<file path="src/rtl/rvc_asap_5pl_vga_mem_arb.sv">
// Arbiter sharing the single-port VGA frame memory between the core load/store port and display fetch.
// Optional statistics counters are built only when RVC_VGA_ARB_STATS_EN is defined.
module rvc_asap_5pl_vga_mem_arb #(
  parameter int ADDR_W       = 16,
  parameter int MAX_DISP_RUN = 4
) (
  input  logic              Clock,
  input  logic              Rst,
  input  logic              CoreReqValid,
  input  logic              CoreReqWr,
  input  logic [ADDR_W-1:0] CoreReqAddr,
  input  logic [31:0]       CoreReqWrData,
  input  logic [3:0]        CoreReqByteEn,
  output logic              CoreReqReady,
  output logic              CoreRspValid,
  output logic [31:0]       CoreRspData,
  input  logic              DispReqValid,
  input  logic [ADDR_W-1:0] DispReqAddr,
  output logic              DispReqReady,
  output logic              DispRspValid,
  output logic [31:0]       DispRspData,
  output logic              MemEn,
  output logic [3:0]        MemWrEn,
  output logic [ADDR_W-1:0] MemAddr,
  output logic [31:0]       MemWrData,
  input  logic [31:0]       MemRdData,
  output logic [15:0]       StatCoreStall,
  output logic [15:0]       StatDispGrant
);

  typedef enum logic {DISP_PRI, CORE_PRI} arb_state_e;

  localparam logic [3:0] RUN_MAX = 4'(MAX_DISP_RUN);

  arb_state_e state, state_nxt;
  logic [3:0] run_cnt, run_cnt_nxt;
  logic       core_gnt, disp_gnt;
  logic       rsp_vld, rsp_core;

  // NOTE: every output of a combinational block gets a default first, so no path can infer a latch.
  always_comb begin
    core_gnt = 1'b0;
    disp_gnt = 1'b0;
    if (!Rst) begin
      if (CoreReqValid && DispReqValid) begin
        if (state == CORE_PRI) core_gnt = 1'b1;
        else                   disp_gnt = 1'b1;
      end else begin
        core_gnt = CoreReqValid;
        disp_gnt = DispReqValid;
      end
    end
  end

  // The run counter only measures display grants that actually made the core wait.
  always_comb begin
    state_nxt   = state;
    run_cnt_nxt = run_cnt;
    if (core_gnt || !CoreReqValid) begin
      run_cnt_nxt = '0;
      state_nxt   = DISP_PRI;
    end else if (disp_gnt) begin
      run_cnt_nxt = run_cnt + 4'd1;
      if (run_cnt_nxt == RUN_MAX) state_nxt = CORE_PRI;
    end
  end

  always_comb begin
    MemEn     = core_gnt | disp_gnt;
    MemWrEn   = '0;
    MemAddr   = '0;
    MemWrData = '0;
    if (core_gnt) begin
      MemAddr = CoreReqAddr;
      if (CoreReqWr) begin
        MemWrEn   = CoreReqByteEn;
        MemWrData = CoreReqWrData;
      end
    end else if (disp_gnt) begin
      MemAddr = DispReqAddr;
    end
  end

  // NOTE: sequential state uses non-blocking assignments so every register samples pre-edge values.
  always_ff @(posedge Clock) begin
    if (Rst) begin
      state    <= DISP_PRI;
      run_cnt  <= '0;
      rsp_vld  <= 1'b0;
      rsp_core <= 1'b0;
    end else begin
      state    <= state_nxt;
      run_cnt  <= run_cnt_nxt;
      rsp_vld  <= disp_gnt || (core_gnt && !CoreReqWr);
      rsp_core <= core_gnt;
    end
  end

  assign CoreReqReady = core_gnt;
  assign DispReqReady = disp_gnt;
  assign CoreRspValid = rsp_vld && rsp_core;
  assign DispRspValid = rsp_vld && !rsp_core;
  assign CoreRspData  = CoreRspValid ? MemRdData : '0;
  assign DispRspData  = DispRspValid ? MemRdData : '0;

`ifdef RVC_VGA_ARB_STATS_EN
  logic [15:0] stat_core_stall, stat_disp_grant;

  always_ff @(posedge Clock) begin
    if (Rst) begin
      stat_core_stall <= '0;
      stat_disp_grant <= '0;
    end else begin
      if (CoreReqValid && !core_gnt && stat_core_stall != 16'hFFFF)
        stat_core_stall <= stat_core_stall + 16'd1;
      if (disp_gnt && stat_disp_grant != 16'hFFFF)
        stat_disp_grant <= stat_disp_grant + 16'd1;
    end
  end

  assign StatCoreStall = stat_core_stall;
  assign StatDispGrant = stat_disp_grant;
`else
  assign StatCoreStall = '0;
  assign StatDispGrant = '0;
`endif

endmodule

</file>
<file path="config.mk">
export PLATFORM = asap7
export DESIGN_NAME = rvc_asap_5pl_vga_mem_arb
export DESIGN_NICKNAME = d
export VERILOG_FILES = /design/src/rtl/rvc_asap_5pl_vga_mem_arb.sv
export SDC_FILE = /design/constraint.sdc
export NUM_CORES = 1
export LEC_CHECK = 0
export ABC_AREA = 1
export BUFFER_PORTS_ARGS = -buffer_cell BUFx2_ASAP7_75t_R
export CAP_MARGIN = 20
export CORE_MARGIN = 1.2
export CORE_UTILIZATION = 40
export CORNER = WC
export CTS_CLUSTER_SIZE = 14
export DETAILED_ROUTE_END_ITERATION = 12
export PLACE_DENSITY = 0.95
export SLEW_MARGIN = 0
export SYNTH_ARGS = -nofsm -noshare
export SYNTH_HDL_FRONTEND = slang
export SYNTH_SLANG_ARGS = --single-unit
</file>
<file path="constraint.sdc">
# times in ps, capacitances in fF
create_clock -name Clock -period 850 [get_ports Clock]
set_clock_uncertainty 5 [all_clocks]
set_input_delay 85 -clock Clock [delete_from_list [all_inputs] [get_ports Clock]]
set_output_delay 85 -clock Clock [all_outputs]
set_load 3 [all_outputs]
</file>
# Word level (Yosys, flattened, before mapping)

Index checks and enable logic that the tools add are counted.

Register bits after elaboration: 7
Input bits: 105
Output and inout port bits: 153
Logic and storage cells: 32

Add/subtract/negate cells: 1
Eq/ne operators: 1
Multiplexer cells: 14
Bitwise logic cells: 1
Reductions and logical operators: 11

Operators with widths:

| operator            | count |
|---|---|
| $mux 32             | 4 |
| $mux 16             | 2 |
| $mux 4              | 2 |
| $mux 1              | 6 |
| $add 4x1->4 const B | 1 |
| $eq 4x3->1 const B  | 1 |
| $logic_and 1x1->1   | 4 |
| $logic_not 1->1     | 3 |
| $logic_or 1x1->1    | 2 |
| $reduce_and 2->1    | 1 |
| $reduce_or 2->1     | 1 |
| $or 1x1->1          | 1 |

# Longest topological paths before layout

Gate-level depths: netlist of run 1.

Depth after elaboration: 5
Gate-level depth with buffers: 6
Gate-level depth less buffers: 5

# Worst setup path before layout of run 1

No wires, ideal clock.

Path type: flip-flop to output port
From: reg state
To: out MemAddr[10]
Arrival time: 271.0 ps
Required time: 760.0 ps
Slack: 489.0 ps
Stages on the path, launching flop included: 6
Path buffers: 1
Cells stage by stage: DFFHQNx1 > NAND2x2 > AND2x6 > BUFx12f > NAND2x1 > AOI21x1

Word-level cells in the longest chain between the ends: 5
Elaborated cells between the ends (all ways): 8
Those cells by class: mux: 8

RTL lines:

| item                   | line | RTL |
|---|---|---|
| from (decl)            | 35   | `arb_state_e state, state_nxt;` |
| from (signal assigned) | 92   | `state <= state_nxt;` |
| $mux 1                 | 46   | `if (state == CORE_PRI) core_gnt = 1'b1;` |
| $mux 1                 | 45   | `if (CoreReqValid && DispReqValid) begin` |
| $mux 1                 | 44   | `if (!Rst) begin` |
| $mux 16                | 79   | `end else if (disp_gnt) begin` |
| $mux 16 *              | 73   | `if (core_gnt) begin` |
| to (decl)              | 24   | `output logic [ADDR_W-1:0] MemAddr,` |

Every way passes the cells marked *; elsewhere a longest branch is shown, timed or not.

# Worst setup path after layout of run 1

From: reg rsp_core
To: out CoreRspData[16]

Word-level cells in the longest chain between the ends: 2

RTL lines:

| item                   | line | RTL |
|---|---|---|
| from (decl)            | 38   | `logic rsp_vld, rsp_core;` |
| from (signal assigned) | 95   | `rsp_core <= core_gnt;` |
| $logic_and 1x1->1      | 101  | `assign CoreRspValid = rsp_vld && rsp_core;` |
| $mux 32                | 103  | `assign CoreRspData = CoreRspValid ? MemRdData : '0;` |
| to (decl)              | 16   | `output logic [31:0] CoreRspData,` |

Every way passes these cells.

==> key figures, run 1 <==
Pwr
  • Pwr dens: 1030 nW/um^2
  • P_int: approximately 0.024 mW
  • Switching Share: ~44%
  • Static Leakage: 699 nW
  • Gate power share: 68.1%
  • Seq pwr share: roughly 18%
  • Psw: around 0.020 mW
  • Power share of the clock group: between 10% and 20%
  • Peak VDD IR: around 0.00037 V

Worst setup path
  • Crit path launch type: flip-flop
  • Worst path bufs/invs: 3
  • Slowest cell on the critical path: BUFx2
  • CP arrival: 450 ps
  • Crit-path cells: BUFx2 > NOR2x1 > BUFx2 > AND2x2 > BUFx2
  • CP delay by family, top: buffers and inverters
  • Crit-path max FO: 34
  • Max incr delay on CP: 94 ps
  • Worst Setup End Kind: output port
  • Required time of the critical path: around 760 ps
  • Crit Path Category: flip-flop to output port
  • CP most frequent cell: BUFx2

Route
  • Routed WL per cell: around 2.0 microns
  • 1st-pass router iterations: 2
  • First DRT Iteration DRCs: slightly above 100
  • Total Routed Length: around 1000 microns
  • Routed length on M4: between 200 and 250 microns
  • M3 routed WL: between 300 and 400 microns
  • Detail Route Antenna Nets: 0
  • M2 Routed Length: ~350 microns
  • Via count: 2945
  • Remaining DRCs: 0
  • Vias per cell: 5.64

CTS
  • # clock sinks: 7
  • Worst-case clock buffer depth: 2
  • Root Buffer Master: BUFx2
  • Clock slew seen by the registers of the worst setup and hold paths: ~21 ps
  • Post-CTS resize count: 0
  • CTS buffer count: 3
  • # H-tree levels: 1
  • Clk Latency, worst-skew pair: 55 ps
  • Setup bufs post-CTS: 0
  • Hold-fix buffers at CTS: 0
  • CTS tree: done

Timing
  • Tcrit/Tclk final: around 64%
  • Slew HR: between 30 and 40%
  • Worst slew pin tran: 196 ps
  • Final setup TNS: 0 ps
  • Fmax: between 1500 and 2000 MHz
  • Max Slew Vio Count: 0
  • Fin crit period: ~540 ps
  • Final count of negative-setup-slack endpoints: 0
  • Fin Hold WS: ~83 ps
  • RSZ-0062 raised after global routing: no
  • Fin. Hold Viols: 0

Die
  • # IOs: 258
  • # rows: 30
  • Core area: between 60 and 70 sq um
  • Initial Util: around 42%
  • Die X: between 10 and 15 microns
  • Total die area: around 120 sq um
  • Chip Height: 10.9 microns

Finish
  • Layout area overhead: 53.1%
  • ANT cells: 0
  • Non-Filler Instances: roughly 520
  • Final instance area: approximately 44 sq um
  • Share of layout cells above drive strength 1: 68.2%
  • Most frequent cells in the layout: 234 x BUFx2, 36 x AND3x4, 36 x AND2x2
  • Layout net count: around 570
  • Fillers: approximately 380
  • Most common cell after layout, fill and taps aside: BUFx2

Yosys
  • Syn avg cell area: between 0.1 and 0.15 sq um
  • Count of state elements after synthesis: 7
  • Area share of the largest cell type after synthesis: 25.7%
  • Post-synthesis share of cell area spent on xor and xnor gates: less than 1%
  • Register area share after synthesis: 7.14%
  • Gate Count Post-Synth: 250
  • Compound-Gate Fraction of Synth Area: 10.3%
  • Synth area leaders: AND3x4 26%, BUFx2 11%, AND2x2 11%
  • Largest family of logic cells by synthesized area: simple AND/OR/NAND/NOR gates
  • Biggest area consumer among synthesized cells: AND3x4
  • Simple-gate share of the synthesized area: between 60% and 70%
  • Area share of fa/ha/maj cells after synthesis: 0%
  • Mapped cell area: around 29 sq um
  • Synth cell types: 24
  • Syn. warnings: 1

Run status
  • Status: completed

Placement
  • Port bufs: ~230
  • HPWL Detailed: ~900 microns
  • Area post-placement: between 40 and 50 sq um
  • GPL Wtd Cong: 0.576
  • Placed cell count: approximately 520

Global routing
  • Pin count of the biggest net entering global routing: between 50 and 60
  • Gr ovfl total: 0
  • Total track usage: 9.81%
  • First-pass GRT wire length: about 1500 microns
  • Vias in the first global route: a little under 3000

Flow run
  • Max-cap violations: 0

Worst hold path
  • Hold crit path type: primary input to flip-flop
-- final timing paths --
check | start | end | slack [ps] | cells past startpoint
hold / removal | DispReqValid | rsp_core$_SDFF_PP0_ | 83 | 3
hold reg to reg | run_cnt[3]$_SDFFE_PP0P_ | run_cnt[3]$_SDFFE_PP0P_ | 105 | 3
setup / recovery | rsp_core$_SDFF_PP0_ | CoreRspData[16] | 310 | 5
setup reg to reg | state$_SDFFE_PP0P_ | rsp_vld$_SDFF_PP0_ | 587 | 3
-- cells in the mapped netlist --
cell type,instances
AOI21x1,18
AO22x2,1
AND2x2,36
AND3x1,34
XOR2x2,1
BUFx2,45
NAND3x1,1
NOR2x2,1
INVx3,1
INVx1,9
TIELOx1,1
BUFx3,1
AND3x4,36
OAI21x1,3
BUFx6f,2
AND2x6,1
NOR3x1,1
AO21x1,3
NAND2x2,3
NOR2x1,6
DFFHQNx1,7
NAND2x1,33
BUFx12f,5
OA21x2,1
-- registers in the layout, indices dropped and copies added (netlist names) --
signal / flops
state: 1
rsp_vld: 1
run_cnt: 4
rsp_core: 1
-- power groups by stage --
stage | combinational [mW] | clock (mW) | sequential, mW
after global placement | 0.0305 | 0 | 0.00825
after floorplan | 0.0209 | 0 | 0.00830
after CTS | 0.0309 | 0.00654 | 0.00801
after detailed placement | 0.0308 | 0 | 0.00825
after global routing | 0.0322 | 0.00692 | 0.00801
final | 0.0309 | 0.00646 | 0.00801
-- routing by layer --
| layer | GRT usage (%) | up-vias | share of wire [%] |
|---|---|---|---|
| M2 | 18.6 | 1375 | 34 |
| M4 | 9.71 | 83 | 21 |
| M3 | 16.7 | 311 | 38 |
| M5 | 3.61 | 0 | 5.9 |
| M1 | - | 1176 | - |
| M6 | 0 | 0 | 0 |
| M7 | 0 | - | 0 |
-- per-stage QoR --
stage / setup slack, ps / total power [mW] / utilization (%)
3_5_place_dp: 369 / 0.0391 / 64.2
6_report: 310 / 0.0453 / 64.6
2_1_floorplan: 489 / 0.0292 / -
4_1_cts: 307 / 0.0454 / 64.6
3_3_place_gp: 375 / 0.0387 / 64.2
5_1_grt: 287 / 0.0471 / 64.6
-- worst reg2reg max path: cells and delay by family, from the launching register on --
kind               cells  stage delay [ps]
DFF                    1              101
AOI/OAI and AO/OA      1               32
and+or+nand+nor        2               98
-- cells by family after synthesis --
group                     after synthesis
buffers and inverters                  63
AOI/OAI and AO/OA                      26
xor gates and xnor gates                1
and+or+nand+nor                       152
other                                   1
DFF                                     7
-- layout make-up --
| cell class | count | area (sq um) | area share [%] |
|---|---|---|---|
| multi-input cells | 179 | 21.1 | 48.1 |
| repair buffers | 230 | 16.8 | 38.3 |
| flip-flops and latches | 7 | 2.04 | 4.66 |
| well taps | 60 | 1.75 | 3.99 |
| tie cells | 32 | 1.40 | 3.20 |
| inverters | 10 | 0.467 | 1.07 |
| clock buffers | 4 | 0.292 | 0.666 |
Power figures use the tool's default switching activity.
==> inputs of run 2 (changes only) <==
--- a/config.mk
+++ b/config.mk
@@ -5,15 +5,15 @@
 export SDC_FILE = /design/constraint.sdc
 export NUM_CORES = 1
 export LEC_CHECK = 0
-export ABC_AREA = 1
+export ABC_AREA = 0
 export BUFFER_PORTS_ARGS = -buffer_cell BUFx2_ASAP7_75t_R
 export CAP_MARGIN = 20
 export CORE_MARGIN = 1.2
-export CORE_UTILIZATION = 40
+export CORE_UTILIZATION = 29
 export CORNER = WC
 export CTS_CLUSTER_SIZE = 14
 export DETAILED_ROUTE_END_ITERATION = 12
-export PLACE_DENSITY = 0.95
+export PLACE_DENSITY = 0.91
 export SLEW_MARGIN = 0
 export SYNTH_ARGS = -nofsm -noshare
 export SYNTH_HDL_FRONTEND = slang
==> constraint.sdc (replaced) <==
# times in ps, capacitances in fF
create_clock -name Clock -period 460 [get_ports Clock]
set_clock_uncertainty 5 [all_clocks]
set_input_delay 46 -clock Clock [delete_from_list [all_inputs] [get_ports Clock]]
set_output_delay 46 -clock Clock [all_outputs]
set_load 3 [all_outputs]
==> run 2 against run 1 <==
  * Synthesized cell count shrank 4.4%
  * Core utilization shrank 11 points
  * First-iteration DRC count shrank 55%
  * Clock-buffer cell count is the same
  * Non-clock buffer count grew 3
  * Via count shrank 2.1%
  * Sequential power grew 85%
  * Synthesized area shrank 24%
  * Total power grew 77%
  * Critical path depth grew 2
  * Critical path type unchanged
==> key figures, run 2 <==
Run status
  • Status: completed

Route
  • Highest Signal Layer: M5
  • Routed length on M4: 190 microns (-12%)
  • 1st-pass router iterations: 4 (+2)
  • Detail Route Antenna Nets: 0 (unchanged)
  • M3 routed WL: 375 microns (-3.6%)
  • Via count: 2883 (-2.1%)
  • M2 Routed Length: 296 microns (-15%)
  • First DRT Iteration DRCs: 45 (-55%)
  • Routed WL per cell: 1.87 microns (-4.2%)
  • Total Routed Length: 966 microns (-5.1%)
  • Remaining DRCs: 0 (unchanged)
  • Vias per cell: 5.58 (-1.2%)

Worst setup path
  • Worst Setup End Kind: output port
  • Crit-path max FO: 14 (-59%)
  • R2R Setup Slk: 136 ps (-450 ps)
  • FF-to-FF End: run_cnt[1]$_SDFFE_PP0P_
  • Required time of the critical path: 409 ps (-351 ps)
  • R2R depth: 5 (+2)
  • Crit Path Category: flip-flop to output port
  • CP arrival: 395 ps (-55 ps)
  • RR Startpoint: state$_SDFFE_PP0P_
  • Crit path launch type: flip-flop
  • Launch point of the worst path: state$_SDFFE_PP0P_

Finish
  • Layout net count: 561 (-1.2%)
  • Non-Filler Instances: 517 (-0.96%)
  • ANT cells: 0 (unchanged)
  • Core Util, Final: 53.4% (-11 points)
  • Max reg flops: 4 (unchanged)
  • Fillers: 385 (+2.7%)
  • Share of layout cells above drive strength 1: 71.2% (+3.0 points)
  • Layout area overhead: 76.5%
  • Most common cell after layout, fill and taps aside: BUFx2
  • Largest Register: run_cnt
  • Most frequent cells in the layout: 234 x BUFx2, 71 x AND3x1, 64 x AND2x2

Yosys
  • Async SR Flop Fraction: 0% (unchanged)
  • Mapped cell area: 21.9 sq um (-24%)
  • Area share of the largest cell type after synthesis: 28.4% (+2.7 points)
  • Register area share after synthesis: 9.33% (+2.2 points)
  • Synth area leaders: AND3x1 28%, AND2x2 26%, BUFx2 16%
  • Count of state elements after synthesis: 7 (unchanged)
  • Most used standard cell by instance count after synthesis: AND3x1
  • Gate Count Post-Synth: 239 (-4.4%)
  • Synth cell types: 20 (-17%)
  • Dominant synthesized flop cell: DFFHQNx1
  • Syn avg cell area: 0.0915 sq um (-20%)
  • Commonest cells in the netlist: 71 x AND3x1, 64 x AND2x2, 48 x BUFx2
  • Biggest area consumer among synthesized cells: AND3x1
  • Syn. warnings: 1 (unchanged)

Worst hold path
  • Hold path endpoint: run_cnt[0]$_SDFFE_PP0P_
  • Hold_sp: CoreReqValid
  • Hold crit path type: primary input to flip-flop
  • Hold path depth: 2 (-1)

Timing
  • Tcrit/Tclk final: roughly 97%
  • Final count of negative-setup-slack endpoints: 0 (unchanged)
  • Fmax: about 2200 MHz
  • Fin crit period: roughly 450 ps
  • Worst slew pin tran: 190 ps (-6.13 ps)
  • Fin. Hold Viols: 0 (unchanged)
  • Max Slew Vio Count: 0 (unchanged)
  • Slew HR: 40.5% (+1.9 points)

Die
  • Core area: 72.3 sq um (+6.7%)
  • Chip Height: 11.1 microns (+2.1%)
  • Die X: 11.1 microns (+2.1%)
  • # IOs: 258 (unchanged)
  • # rows: 31 (+3.3%)
  • Initial Util: 30.2% (-12 points)
  • Total die area: 123 sq um (+4.2%)

Pwr
  • Peak VDD IR: 0.000635 V (+74%)
  • Pwr dens: 2080 nW/um^2 (+100%)
  • Static Leakage: 631 nW (-9.8%)

Global routing
  • Gr ovfl total: 0 (unchanged)
  • Pin count of the biggest net entering global routing: 38 (-30%)
  • Vias in the first global route: 2909 (-1.2%)
  • Total track usage: 8.79% (-1.0 points)
  • First-pass GRT wire length: 1410 microns (-7.9%)

CTS
  • # clock sinks: 7 (unchanged)
  • Worst-case clock buffer depth: 2 (unchanged)
  • Root Buffer Master: BUFx2
  • Clk Latency, worst-skew pair: 56 ps (about the same)
  • # H-tree levels: 1 (unchanged)
  • CTS buffer count: 3 (unchanged)
  • CTS tree: done
  • Clock slew seen by the registers of the worst setup and hold paths: 25 ps (+3 ps)
  • Hold-fix buffers at CTS: 0 (unchanged)

Placement
  • Port bufs: 225 (unchanged)
  • Placed cell count: 507 (-2.1%)
  • HPWL Detailed: 843 microns (-7.2%)
  • GPL Wtd Cong: 0.586 (+1.8%)

Flow run
  • Max-cap violations: 0 (unchanged)
-- run 2: changes by cell type after synthesis, moves of 3 or more --
cell and change:
NOR2x1 -4, OAI21x1 -3, BUFx12f -5, BUFx2 +3, AND2x2 +28, NAND2x2 -3, AND3x1 +37, NAND2x1 -31
AND3x4 -36, AOI21x1 -16, OA21x2 +16
-- run 2: worst max-delay path by stage --
stage                        to  cells past startpoint
CTS                 MemAddr[10]                      7
global route         MemAddr[3]                      7
detailed placement  MemAddr[10]                      6
finish               MemAddr[9]                      7
global placement     MemAddr[9]                      6
floorplan           MemAddr[14]                      6
-- run 2: per-layer routing --
layer	track usage, %	up-vias
M1	-	1158
M2	15.2	1289
M3	15.0	327
M4	7.71	109
M5	6.02	0
M6	0	0
M7	0	-
-- run 2: power by group --
group / internal, mW / total (mW) / switching, mW
Combinational: 0.0249 / 0.0531 / 0.0276
Clock: 0.00680 / 0.0122 / 0.00544
Sequential: 0.0145 / 0.0148 / 0.000257
Total: 0.0462 / 0.0801 / 0.0333
-- run 2: area by class of cell --
| type | instances | area [sq um] | area share [%] |
|---|---|---|---|
| tie cells | 32 | 1.40 | 3.63 |
| clock buffers | 4 | 0.292 | 0.756 |
| flip-flops and latches | 7 | 2.04 | 5.29 |
| repair buffers | 233 | 17.2 | 44.5 |
| inverters | 9 | 0.496 | 1.28 |
| multi-input cells | 168 | 15.2 | 39.3 |
| repair inverters | 2 | 0.219 | 0.567 |
| well taps | 62 | 1.81 | 4.68 |
-- run 2: kinds of logic after synthesis --
logic type | Yosys count | share of synthesized area [%]
other cells | 1 | 0.200
buf+inv | 63 | 21.1
flops | 7 | 9.33
simple gates | 144 | 57.9
compound gates | 24 | 11.4
-- run 2: stage by stage --
stage	area [sq um]	TNS, ps	hold slack, ps	total power, mW	setup slack (ps)
floorplan	23.2	0	55.5	0.0496	82.1
global placement	37.6	0	76.5	0.0667	33.9
detailed placement	37.6	0	78.3	0.0673	24.2
CTS	38.4	0	26.0	0.0799	9.11
global route	38.6	-0.241	23.1	0.0833	-0.241
finish	38.6	0	27.0	0.0801	13.8
-- run 2: repair_timing --
item,in CTS,in global routing
endpoints found under the setup margin,52,39
gates resized for setup,4,3
setup buffers,3,1
cloned,1,1
pin swaps,1,0
-- run 2: critical path, stage by stage, from the launching register on --
cell	delay, ps
DFFHQNx1	80
AND2x2	39
OR3x2	63
BUFx6f	39
INVx8	18
AND2x2	31
OA21x2	30
BUFx2	35
